==> src/rtl/free_list.sv <==
// ---------------------------------------------------------------------------
// free_list
//
// Physical-register free list for a dual-issue rename stage. A circular
// buffer holds unallocated physical register numbers. Up to two PRFs are
// offered per cycle to the rename map table, and up to two stale PRFs are
// reclaimed from commit per cycle. A committed read pointer lets a flush
// (recover) return every allocation made since the last commit. PRF 0 is
// the permanent initial mapping and is never handed out or reclaimed.
//
// Ports:
//   clk, rst                   clock, synchronous active-high reset
//   recover                    flush: rewind speculative allocations
//   alloc_req_0/1              rename slot needs a destination PRF
//   alloc_prf_0/1              PRF offered to slot 0 / slot 1 (combinational)
//   alloc_ready                at least two entries allocatable
//   commit_valid_0/1           retiring instruction valid
//   commit_wr_0/1              retiring instruction wrote a register
//   commit_stale_0/1           stale PRF of the retiring instruction
//   free_count                 number of entries currently allocatable
// ---------------------------------------------------------------------------
module free_list #(
    parameter int PRF_NUM = 64,
    parameter int PRF_W   = 6
) (
    input  logic             clk,
    input  logic             rst,
    input  logic             recover,
    input  logic             alloc_req_0,
    input  logic             alloc_req_1,
    output logic [PRF_W-1:0] alloc_prf_0,
    output logic [PRF_W-1:0] alloc_prf_1,
    output logic             alloc_ready,
    input  logic             commit_valid_0,
    input  logic             commit_valid_1,
    input  logic             commit_wr_0,
    input  logic             commit_wr_1,
    input  logic [PRF_W-1:0] commit_stale_0,
    input  logic [PRF_W-1:0] commit_stale_1,
    output logic [PRF_W:0]   free_count
);

    logic [PRF_W-1:0] mem [PRF_NUM];

    // Pointers carry one extra wrap bit so full and empty are distinct.
    logic [PRF_W:0] spec_rd;
    logic [PRF_W:0] cmt_rd;
    logic [PRF_W:0] wr;

    logic [PRF_W:0] spec_rd_p1;
    logic [PRF_W:0] wr_p1;
    logic [PRF_W:0] spec_next;
    logic [PRF_W:0] cmt_next;
    logic [PRF_W:0] wr_next;
    logic [PRF_W:0] occupancy_next;

    logic [1:0] alloc_cnt;
    logic [1:0] cmt_cnt;
    logic [1:0] free_cnt;

    logic             cmt_0;
    logic             cmt_1;
    logic             free_0;
    logic             free_1;
    logic             wen_first;
    logic             wen_second;
    logic [PRF_W-1:0] first_val;

    assign spec_rd_p1 = spec_rd + 1'b1;
    assign wr_p1      = wr + 1'b1;

    assign free_count  = wr - spec_rd;
    assign alloc_ready = (free_count >= (PRF_W+1)'(2));

    // Slot 1 takes the entry after slot 0 only when slot 0 consumes one.
    assign alloc_prf_0 = mem[spec_rd[PRF_W-1:0]];
    assign alloc_prf_1 = alloc_req_0 ? mem[spec_rd_p1[PRF_W-1:0]]
                                     : mem[spec_rd[PRF_W-1:0]];

    assign cmt_0  = commit_valid_0 && commit_wr_0;
    assign cmt_1  = commit_valid_1 && commit_wr_1;
    // A stale PRF of 0 is the initial mapping and is silently dropped.
    assign free_0 = cmt_0 && (commit_stale_0 != '0);
    assign free_1 = cmt_1 && (commit_stale_1 != '0);

    assign alloc_cnt = {1'b0, alloc_req_0} + {1'b0, alloc_req_1};
    assign cmt_cnt   = {1'b0, cmt_0} + {1'b0, cmt_1};
    assign free_cnt  = {1'b0, free_0} + {1'b0, free_1};

    assign cmt_next = cmt_rd + {{(PRF_W-1){1'b0}}, cmt_cnt};
    assign wr_next  = wr + {{(PRF_W-1){1'b0}}, free_cnt};

    // Freed PRFs are packed: whichever slot frees first lands at wr, and
    // a second free (only possible from slot 1) lands at wr+1.
    assign wen_first  = free_0 || free_1;
    assign wen_second = free_0 && free_1;
    assign first_val  = free_0 ? commit_stale_0 : commit_stale_1;

    // Recover rewinds to the committed pointer including same-cycle commits;
    // allocation is ignored while recovering or when fewer than two are free.
    always_comb begin
        spec_next = spec_rd;
        if (recover) begin
            spec_next = cmt_next;
        end else if (alloc_ready) begin
            spec_next = spec_rd + {{(PRF_W-1){1'b0}}, alloc_cnt};
        end
    end

    always_ff @(posedge clk) begin
        if (rst) begin
            spec_rd <= '0;
            cmt_rd  <= '0;
            wr      <= (PRF_W+1)'(PRF_NUM - 1);
        end else begin
            spec_rd <= spec_next;
            cmt_rd  <= cmt_next;
            wr      <= wr_next;
        end
    end

    // Reset fills the buffer with PRFs 1..PRF_NUM-1; the last slot sits
    // beyond wr, holds no free PRF, and is overwritten by the first free.
    always_ff @(posedge clk) begin
        if (rst) begin
            for (int i = 0; i < PRF_NUM - 1; i++) begin
                mem[i] <= PRF_W'(i + 1);
            end
            mem[PRF_NUM-1] <= '0;
        end else begin
            if (wen_first) begin
                mem[wr[PRF_W-1:0]] <= first_val;
            end
            if (wen_second) begin
                mem[wr_p1[PRF_W-1:0]] <= commit_stale_1;
            end
        end
    end

    // Entries between cmt_rd and wr can never exceed the non-zero PRFs.
    assign occupancy_next = wr_next - cmt_next;

    always @(posedge clk) begin
        if (!rst) begin
            assert (occupancy_next <= (PRF_W+1)'(PRF_NUM - 1));
        end
    end

endmodule

==> config.mk <==
export PLATFORM = ihp-sg13g2
export DESIGN_NAME = free_list
export DESIGN_NICKNAME = d
export VERILOG_FILES = /design/src/rtl/free_list.sv
export SDC_FILE = /design/constraint.sdc
export NUM_CORES = 1
export LEC_CHECK = 0
export BUFFER_PORTS_ARGS = -buffer_cell sg13g2_buf_2
export CORE_MARGIN = 24
export CORE_UTILIZATION = 45
export DETAILED_ROUTE_END_ITERATION = 12
export HOLD_SLACK_MARGIN = 0.1
export PLACE_DENSITY_LB_ADDON = 0.3
export SYNTH_ARGS = -nofsm -noshare
export SYNTH_HDL_FRONTEND = slang
export SYNTH_SLANG_ARGS = --single-unit
==> constraint.sdc <==
create_clock -name clk -period 2.3 [get_ports clk]
set_input_delay 0 -clock clk [delete_from_list [all_inputs] [get_ports clk]]
set_output_delay 0 -clock clk [all_outputs]
set_load 0.02 [all_outputs]
### After elaboration in Yosys (flattened, before gate mapping)

Memory sizes are Yosys's and may differ from the RTL's. A register that Yosys moved wholly into a read port is not among the register bits.
Cells that the tools add are included.

| word-level totals | value |
|---|---|
| flip-flop bits (word level) | 21 |
| bits in writable memories | 384 |
| logic and storage cells | 45 |
| memories kept | 1 |

Memories:

| name | words | width | read ports | clocked after Yosys merged registers in | write ports | RTL line | source |
|---|---|---|---|---|---|---|---|
| mem | 64 | 6 | 2 | 1 | 64 | 43 | `logic [PRF_W-1:0] mem [PRF_NUM];` |

| cells by class | value |
|---|---|
| add/subtract/negate cells | 9 |
| $lt $le $gt $ge | 1 |
| mux-type cells | 20 |
| reduce and logical (&&, ||, !) cells | 11 |

Operators with widths:

| operator | count |
|---|---|
| two-way mux 6 bit | 8 |
| adder 7 x 2 -> 7 bit | 3 |
| two-way mux 7 bit | 2 |
| adder 6 x 1 -> 6 bit, second input constant | 2 |
| nonzero test 6 bit | 2 |
| OR reduction 6 bit | 2 |
| two-way mux 1 bit | 10 |
| >= comparator 7 x 2 -> 1 bit, second input constant | 1 |
| subtractor 7 bit | 1 |
| adder 1 x 1 -> 2 bit | 3 |
| logical AND 1 bit | 5 |
| nonzero test 2 bit | 1 |
| logical OR 1 bit | 1 |

### Longest topological paths before layout

Gate-level depths: netlist of the first run.

| depth | value |
|---|---|
| word-level depth | 8 |
| gate-level depth with buffers | 15 |

### Least setup slack after synthesis of the first run

Ideal clock, no wire load.

| path | value |
|---|---|
| kind | reg2out |
| from | register spec_rd[0] |
| to | output alloc_prf_1[2] |
| arrival time | 1.678 ns |
| path slack | 0.622 ns |
| stages on the path, launching flop included | 8 |
| cells stage by stage | dfrbpq_1 -> buf_16 -> buf_2 -> buf_1 -> mux4_1 -> mux4_1 -> mux4_1 -> mux2_1 |

| between the ends | value |
|---|---|
| cells in the longest elaborated chain, start to end | 3 |

Ends and longest elaborated chain:

| item | RTL line | source |
|---|---|---|
| start, declared | 46 | `logic [PRF_W:0] spec_rd;` |
| start signal, assigned | 116 | `spec_rd <= spec_next;` |
| adder 6 x 1 -> 6 bit | 69 | `assign spec_rd_p1 = spec_rd + 1'b1;` |
| memory read (64 x 6 bit) | - |  |
| two-way mux 6 bit | 77 | `assign alloc_prf_1 = alloc_req_0 ? mem[spec_rd_p1[PRF_W-1:0]]` |
| end, declared | 32 | `output logic [PRF_W-1:0] alloc_prf_1,` |

Every way passes these cells.

==> flow_summary.ini, run 1 <==
[final_layout]
drive_gt1_frac = 0.0888
syn_to_final_growth_pct = 12.2
fillers = 5839
final_core_util = 0.510
final_cells = 3119
final_cell_mix = 411 x tiehi, 406 x dfrbpq_1, 303 x nand2_1
final_nets = 3136
layout_commonest_cell = tiehi

[floorplanning]
start_util = 0.455
io_pins = 41
fp.dieW_um = 376
rows = 86
dieArea_um2 = 142000
coreArea_um2 = 107000
nWellTaps = 0
dieHeight_um = 376

[pwr]
switching_share = 0.207
ir_drop_mv = 13.6
pwr-share-comb = 0.146
total_leakage_power_nw = 3580
p_seq_frac = 0.507
p_per_area_nw_per_um2 = 342
p_switching_mw = 3.84
power_frac_clock = 0.347
cell_internal_pwr_mw = 14.8

[timing]
tightest_slew_ps = 918
slew_viol_final = 0
max_freq_mhz = 450
finalHoldViolCount = 0
rsz0062_at_grt = false
maxSlewHeadroom = 0.634
min_period_ps = 2220
period_share = 0.967
fin_hold_ws_ps = 166
fin_worst_skew_ps = 11.8
setup_violations = 0
drv_fanout = 0

[routing]
first_pass_iters = 5
viasPerCell = 7.68
wl_metal3_um = 67200
wl_metal2_um = 62500
drtIter0Drc = 2367
metal4_length_um = 12400
vias = 23941
wl_per_cell_um = 46.0
drcViolationCount = 0
drt-total-wl_um = 143000
ant_nets = 0

[setup_path]
endpoint_kind = flop
critPathSlowestCell = nor3_1
crit_arrival_ps = 2370
worstPathMaxFanout = 8
cp_slowest_stage_delay_ps = 710
path_cells = dlygate4sd3_1 > buf_2 > nor2_1 > a21o_1 > a21oi_2 > nand2_1 > nor3_1 > nor3_2 > nor2b_1 > a221oi_1
ff2ff_path_depth = 8
crit_type = primary input to flop
crit_required_ps = 2450
startpoint_type = primary input

[synthesis]
synth_top_area_frac = 0.415
synth_compound_area_frac = 0.135
synth-simple-area-share = 0.151
synthCells = 2596
ys_seq_area_frac = 0.415
ys_top_cells_by_area = dfrbpq_1 42%, mux4_1 19%, a221oi_1 5.5%, a22oi_1 4.7%, nand2_1 4.5%
synth_mux_area_frac = 0.198
syn_avg_cell_area_um2 = 18.7
synth_top_cell_by_area = dfrbpq_1
yosys_warnings = 1
ys_ff_latch = 411
synth_comb_area_leader = multiplexers
synth_cell_types = 38
mappedNetlistArea_um2 = 48500
synth_xor_area_frac = 0.00838

[clock_tree]
cts_made_buffers = 61
clk_pin_slew_ps = 30
clock_latency_ps = 300
tritoncts = done
root_buffer = buf_16
cts_buffer_depth = 3
cts_sinks = 411
h-tree-depth = 3

[grt]
grt_pass1_wl_um = 202000
antenna_found_initial = 0
grt_max_degree = 9
grt.overflow.total = 0
grt_usage = 0.128
grt_pass1_vias = 22950

[worst_hold_path]
hold_depth = 4
hold_path_class = primary input to flop

[job]
maxCapViolations = 0

[place]
portBuffers = 40
place_inst = 3028
gp_congestion = 0.588
post-dp-hpwl_um = 113000

[outcome]
status = finished, final reports clean
path summary, 6_finish.rpt:
path	startpoint	endpoint	slack, ps
max reg2reg	wr[0]	mem[0][0]	80
min	commit_stale_1[4]	mem[14][4]	170
min reg2reg	mem[37][3]	mem[37][3]	300
max	commit_stale_1[1]	mem[28][3]	80
stage by stage:
stage,area (um^2),TNS (ps),power [mW],worst slack (ps)
finish,54400,0,18.6,76.7
global route,54400,0,18.9,1.55
CTS,54200,-10.1,18.4,-10.1
detailed placement,50900,-62.4,12.1,-62.4
global placement,50900,-36.1,12.0,-36.1
floorplan,51500,0,11.4,622
registers in the layout (all words and copies together) (netlist names), named ones only:
register  flops
cmt_rd        7
wr            7
mem         384
spec_rd       7
layer usage:
metal	vias up	share of wire	GRT usage
Metal1	10758	-	-
Metal2	11731	0.44	0.282
Metal3	1363	0.47	0.215
Metal4	89	0.086	0.0188
Metal5	-	0.0086	0.00254
logic make-up (layout without fill, tap and decap cells):
family	count (synthesis)	count (layout)
other	1	412
multiplexers	263	263
AO/OA/AOI/OAI	558	558
XOR/XNOR	28	28
buffers and inverters	492	604
AND/OR/NAND/NOR	843	843
flip-flops	411	411
Yosys cell counts, drive strengths merged:
library cell  count
xor2              7
a221oi          184
mux4            241
buf             381
nand2b           16
o21ai            96
tiehi             1
or2               8
nand2           304
and3              3
a22oi           211
nand3            29
nand3b            1
inv             111
nor2            183
dfrbpq          411
nor4             15
or4               1
or3              22
nor2b           128
a21oi            52
xnor2            21
mux2             22
a21o             15
nand4             7
nor3             97
and2             29
area by class of cell:
cell class,instances,area (um^2),area share
Antenna cell,1,5.44,0.000100
Clock buffer,66,2990,0.0550
Inverter,111,619,0.0114
Multi-Input combinational cell,1692,23800,0.438
Sequential cell,411,20100,0.370
Tie cell,411,2980,0.0548
Timing Repair Buffer,427,3810,0.0700
critical path, delay by kind of cell:
family | cells | cell delay (ps)
AO/OA/AOI/OAI | 3 | 390
AND/OR/NAND/NOR | 5 | 1560
buffers and inverters | 2 | 430
power groups by stage:
stage	Clock [mW]	Combinational (mW)	Sequential (mW)
after floorplan	0	1.97	9.42
after global routing	6.67	2.81	9.43
after global placement	0	2.56	9.48
after detailed placement	0	2.58	9.49
after CTS	6.41	2.62	9.42
final	6.46	2.71	9.43
timing repair:
action,4_1_cts,5_1_grt
setup endpoints to repair,6,63
setup buffers,5,14
gates resized for setup,34,19
endpoints found under the hold margin,23,0
hold buffers,5,0
pin swaps,4,7
(Power assumes the default switching activity.)
==> run 2, diff against run 1 <==
CORE_UTILIZATION = 40   (was 45)
==> run 2 against run 1 <==
  * Power shrank 0.23%
  * Cell area grew 0.49%
  * Global-route usage shrank 1.5 points
  * Hold slack lost 8.2 ps
  * Critical endpoint is now mem[32][5]
  * Utilization shrank 5.4 points
  * Via count shrank 0.94%
  * Register-to-register slack gained 100 ps
  * Highest routed layer unchanged
  * Critical path depth grew 1
==> flow_summary.ini, run 2 (synthesis results as in run 1) <==
[routing]
metal4_length_um = 11500
ant_nets = 0
vias = 23717
drt-total-wl_um = 142000
viasPerCell = 7.47
drcViolationCount = 0
first_pass_iters = 5
wl_metal3_um = 64500
wl_per_cell_um = 44.6
wl_metal2_um = 64200
drtIter0Drc = 2122

[final_layout]
finalInstanceArea_um2 = 54700
num_antenna_cells = 0
top_register = mem
final_cells = 3175
syn_to_final_growth_pct = 12.8
layout_commonest_cell = tiehi
final_nets = 3193
fillers = 6928
final_cell_mix = 411 x tiehi, 409 x dfrbpq_1, 336 x buf_1
largest_register_ffs = 384
drive_gt1_frac = 0.0882

[clock_tree]
cts_buffer_depth = 3
clk_pin_slew_ps = 20
clock_latency_ps = 300
cts_sinks = 411
h-tree-depth = 3
root_buffer = buf_16
cts_made_buffers = 61
tritoncts = done

[grt]
antenna_found_initial = 1
grt_max_degree = 9
grt_usage = 0.113
grt_pass1_wl_um = 200000
grt_pass1_vias = 23291
grt.overflow.total = 0

[setup_path]
critPathSlowestCell = nor3_2
crit_arrival_ps = 2320
path_depth = 11
ff2ff_path_depth = 7
critical_path.top_delay_family = simple AND/OR/NAND/NOR gates
cp_slowest_stage_delay_ps = 520
crit_required_ps = 2450
crit_buf_inv = 3
path_cells = dlygate4sd3_1 > buf_2 > nor2_1 > a21oi_2 > o21ai_1 > buf_2 > nor3_2 > nor2b_1 > nor3_2 > nor2b_1 > a221oi_1
endpoint_kind = flop
worstPathMaxFanout = 8
startpoint_type = primary input
crit_type = primary input to flop

[worst_hold_path]
hold_path_class = primary input to flop
hold_depth = 5

[floorplanning]
dieHeight_um = 396
coreArea_um2 = 120000
io_pins = 41
dieArea_um2 = 157000
start_util = 0.405
nWellTaps = 0
fp.dieW_um = 396
rows = 91

[pwr]
pwr-share-comb = 0.144
p_seq_frac = 0.508
ir_drop_mv = 6.71
p_switching_mw = 3.80
total_leakage_power_nw = 4370
switching_share = 0.205
power_frac_clock = 0.348
total_power_mw = 18.6
p_per_area_nw_per_um2 = 339
cell_internal_pwr_mw = 14.7

[place]
post_dp_cell_area_um2 = 51400
place_inst = 3101
gp_congestion = 0.558
post-dp-hpwl_um = 112000
portBuffers = 40

[timing]
maxSlewHeadroom = 0.618
drv_fanout = 0
period_share = 0.942
setup_violations = 0
slew_viol_final = 0
rsz0062_at_grt = true
tightest_slew_ps = 959
finalHoldViolCount = 0
min_period_ps = 2170
max_freq_mhz = 461
fin_worst_skew_ps = 7.74

[job]
maxCapViolations = 0

[outcome]
status = finished, final reports clean
-- run 2: path summary, 6_finish.rpt --
| check | slack (ps) | startpoint | to |
|---|---|---|---|
| worst max register to register | 180 | wr[0] | mem[32][5] |
| worst min-delay path | 160 | commit_valid_0 | cmt_rd[0] |
| worst max-delay path | 130 | commit_stale_1[1] | mem[32][5] |
| worst min register to register | 300 | mem[7][4] | mem[7][4] |
-- run 2: repair_timing --
| item | CTS | global route |
|---|---|---|
| endpoints found under the setup margin | 6 | 11 |
| gates resized for setup | 15 | 25 |
| hold buffers | 4 | 0 |
| pin swaps | 3 | 3 |
| hold endpoints to repair | 20 | 0 |
| setup buffers | 2 | 2 |
| cloned | 0 | 0 |
-- run 2: per-stage QoR --
step | utilization | hold slack, ps | setup slack (ps) | TNS (ps)
2_1_floorplan | - | 203 | 622 | 0
3_3_place_gp | 0.429 | 232 | 213 | 0
3_5_place_dp | 0.429 | 238 | 196 | 0
4_1_cts | 0.456 | 102 | 5.10 | 0
5_1_grt | 0.457 | 145 | -13.4 | -13.4
6_report | 0.457 | 157 | 133 | 0
-- run 2: final cells by class --
class                           instances  area, um^2  area share
Sequential cell                       411       20100       0.368
Tie cell                              411        2980      0.0546
Multi-Input combinational cell       1692       23900       0.436
Timing Repair Buffer                  484        4080      0.0746
Clock buffer                           66        2990      0.0548
Inverter                              111         619      0.0113
-- run 2: worst reg2reg max path, delay by kind of cell, from the launching register on --
family,cells,stage delay (ps)
AND/OR/NAND/NOR,5,1410
flip-flops,1,300
buffers and inverters,1,170
AO/OA/AOI/OAI,1,80
-- run 2: layer usage --
metal / share of wire / global-route usage / up-vias
Metal5: 0.0099 / 0.00266 / -
Metal3: 0.46 / 0.186 / 1272
Metal1: - / - / 10884
Metal2: 0.45 / 0.259 / 11495
Metal4: 0.082 / 0.0122 / 66
-- run 2: power groups by stage --
stage / logic (mW) / clock network, mW / registers [mW]
after floorplan: 1.97 / 0 / 9.42
after global placement: 2.54 / 0 / 9.49
after detailed placement: 2.57 / 0 / 9.49
after CTS: 2.59 / 6.43 / 9.42
after global routing: 2.78 / 6.70 / 9.43
final: 2.66 / 6.46 / 9.42
==> run 3, diff against run 2 <==
CELL_PAD_IN_SITES_DETAIL_PLACEMENT = 0   (was unset)
CELL_PAD_IN_SITES_GLOBAL_PLACEMENT = 1   (was unset)
==> run 3 against run 2 <==
  * Sequential share of layout area fell by 0.16 points
  * Global-route usage grew 0.59 points
  * Routed wire length up 5.0%
  * Via count rose by 0.82%
  * Largest cell class unchanged
  * Combinational power is 3% higher
  * Sequential cell count unchanged
  * Power up 0.54%
  * Clock-buffer cell count stayed put
  * Die area unchanged
  * Non-clock buffer count unchanged
  * Utilization grew 0.20 points
  * Worst setup slack better by 23 ps
==> flow_summary.ini, run 3 (synthesis results as in run 1) <==
[outcome]
status = finished, final reports clean

[final_layout]
final_cell_mix = 411 x tiehi, 407 x dfrbpq_1, 325 x buf_1
num_antenna_cells = 0
largest_register_ffs = 384
multi_input_area_um2 = 23900
syn_to_final_growth_pct = 13.3
top_register = mem
layout_commonest_cell = tiehi
fillers = 6935
register_area_um2 = 20100
finalInstanceArea_um2 = 54900
drive_gt1_frac = 0.0917
final_nets = 3193

[timing]
tightest_slew_ps = 965
drv_fanout = 0
max_freq_mhz = 466
fin_hold_ws_ps = 149
period_share = 0.932
slew_viol_final = 0
setup_violations = 0
min_period_ps = 2140
finalHoldViolCount = 0
tns_ps = 0
fin_worst_skew_ps = 11.7
maxSlewHeadroom = 0.615
rsz0062_at_grt = false

[grt]
grt_max_degree = 9
grt_usage = 0.119
grt_pass1_vias = 23229
antenna_found_initial = 0
grt_pass1_wl_um = 208000
grt.overflow.total = 0

[pwr]
p_seq_frac = 0.506
power_frac_clock = 0.348
p_per_area_nw_per_um2 = 340
pwr-share-comb = 0.146
ir_drop_mv = 13.3
cell_internal_pwr_mw = 14.8
total_power_mw = 18.7
p_switching_mw = 3.88
total_leakage_power_nw = 4360
switching_share = 0.208

[routing]
ant_nets = 0
drtIter0Drc = 1950
viasPerCell = 7.53
drt-total-wl_um = 149000
vias = 23912
drcViolationCount = 0
first_pass_iters = 5
wl_per_cell_um = 46.8

[setup_path]
r2r-start = wr[0]
startpoint_type = flop
worstPathMaxFanout = 8
startpoint = spec_rd[1]
r2r-end = mem[54][0]
crit_required_ps = 2300
rrSetupSlack_ps = 200
crit_arrival_ps = 2140
endpoint_kind = output pin
ff2ff_path_depth = 11
crit_type = flop to output pin

[floorplanning]
dieHeight_um = 396
dieArea_um2 = 157000
io_pins = 41
nWellTaps = 0
rows = 91
start_util = 0.405
fp.dieW_um = 396
coreArea_um2 = 120000

[clock_tree]
cts_buffer_depth = 3
cts_made_buffers = 61
cts_sinks = 411
root_buffer = buf_16
tritoncts = done
clock_latency_ps = 310
clk_pin_slew_ps = 30
h-tree-depth = 3

[worst_hold_path]
whs_endpoint = mem[23][4]
hold_depth = 3
hold_path_class = primary input to flop
hp-start = commit_stale_1[4]

[place]
gp_congestion = 0.579
post-dp-hpwl_um = 120000
portBuffers = 40
post_dp_cell_area_um2 = 51500

[job]
maxCapViolations = 0
[run 3: how the worst max path moves through the flow]
stage / to / slack (ps) / cells after the start
CTS: alloc_prf_1[1] / 0.3 / 8
finish: alloc_prf_1[5] / 160 / 10
global route: alloc_prf_1[0] / 10 / 10
detailed placement: alloc_prf_1[1] / 90 / 9
floorplan: alloc_prf_1[2] / 620 / 7
global placement: alloc_prf_1[5] / 120 / 10
[run 3: metrics by stage]
| stage | std cells | utilization | worst slack [ps] |
|---|---|---|---|
| floorplan | 3006 | - | 622 |
| global placement | 3095 | 0.430 | 123 |
| detailed placement | 3095 | 0.430 | 91.7 |
| CTS | 3172 | 0.458 | 0.258 |
| global route | 3175 | 0.459 | 12.8 |
| finish | 3175 | 0.459 | 156 |
[run 3: power groups by stage]
stage	Clock, mW	Sequential (mW)	Combinational [mW]
final	6.50	9.43	2.73
after detailed placement	0	9.50	2.64
after floorplan	0	9.42	1.97
after global placement	0	9.49	2.62
after CTS	6.48	9.42	2.67
after global routing	6.74	9.43	2.86
[run 3: area by class of cell]
class	count	share of cell area
tie cells	411	0.0543
inverters	111	0.0113
multi-input cells	1692	0.435
repair buffers	484	0.0784
clock buffers	66	0.0545
flip-flops and latches	411	0.367
[run 3: layer usage]
metal   global-route usage  vias up  routed length (um)
Metal1                   -    10887                   -
Metal2               0.276    11714               67600
Metal3               0.196     1276               68200
Metal4              0.0122       35               12600
Metal5            0.000278        -                 351
[run 3: timing repair]
item,4_1_cts,5_1_grt
endpoints found under the setup margin,6,16
hold buffers,9,0
setup buffers,2,3
gates resized for setup,25,17
pin swaps,2,2
hold endpoints to repair,29,0
cloned,0,0
[run 3: worst max-delay path, cell delays in order (launching register included)]
cell      delay, ps
dfrbpq_2        220
buf_8           100
buf_2           190
buf_2           200
buf_2           190
mux4_1          260
mux4_1          180
o21ai_1         130
a21oi_2         120
mux2_1          140
buf_2           100
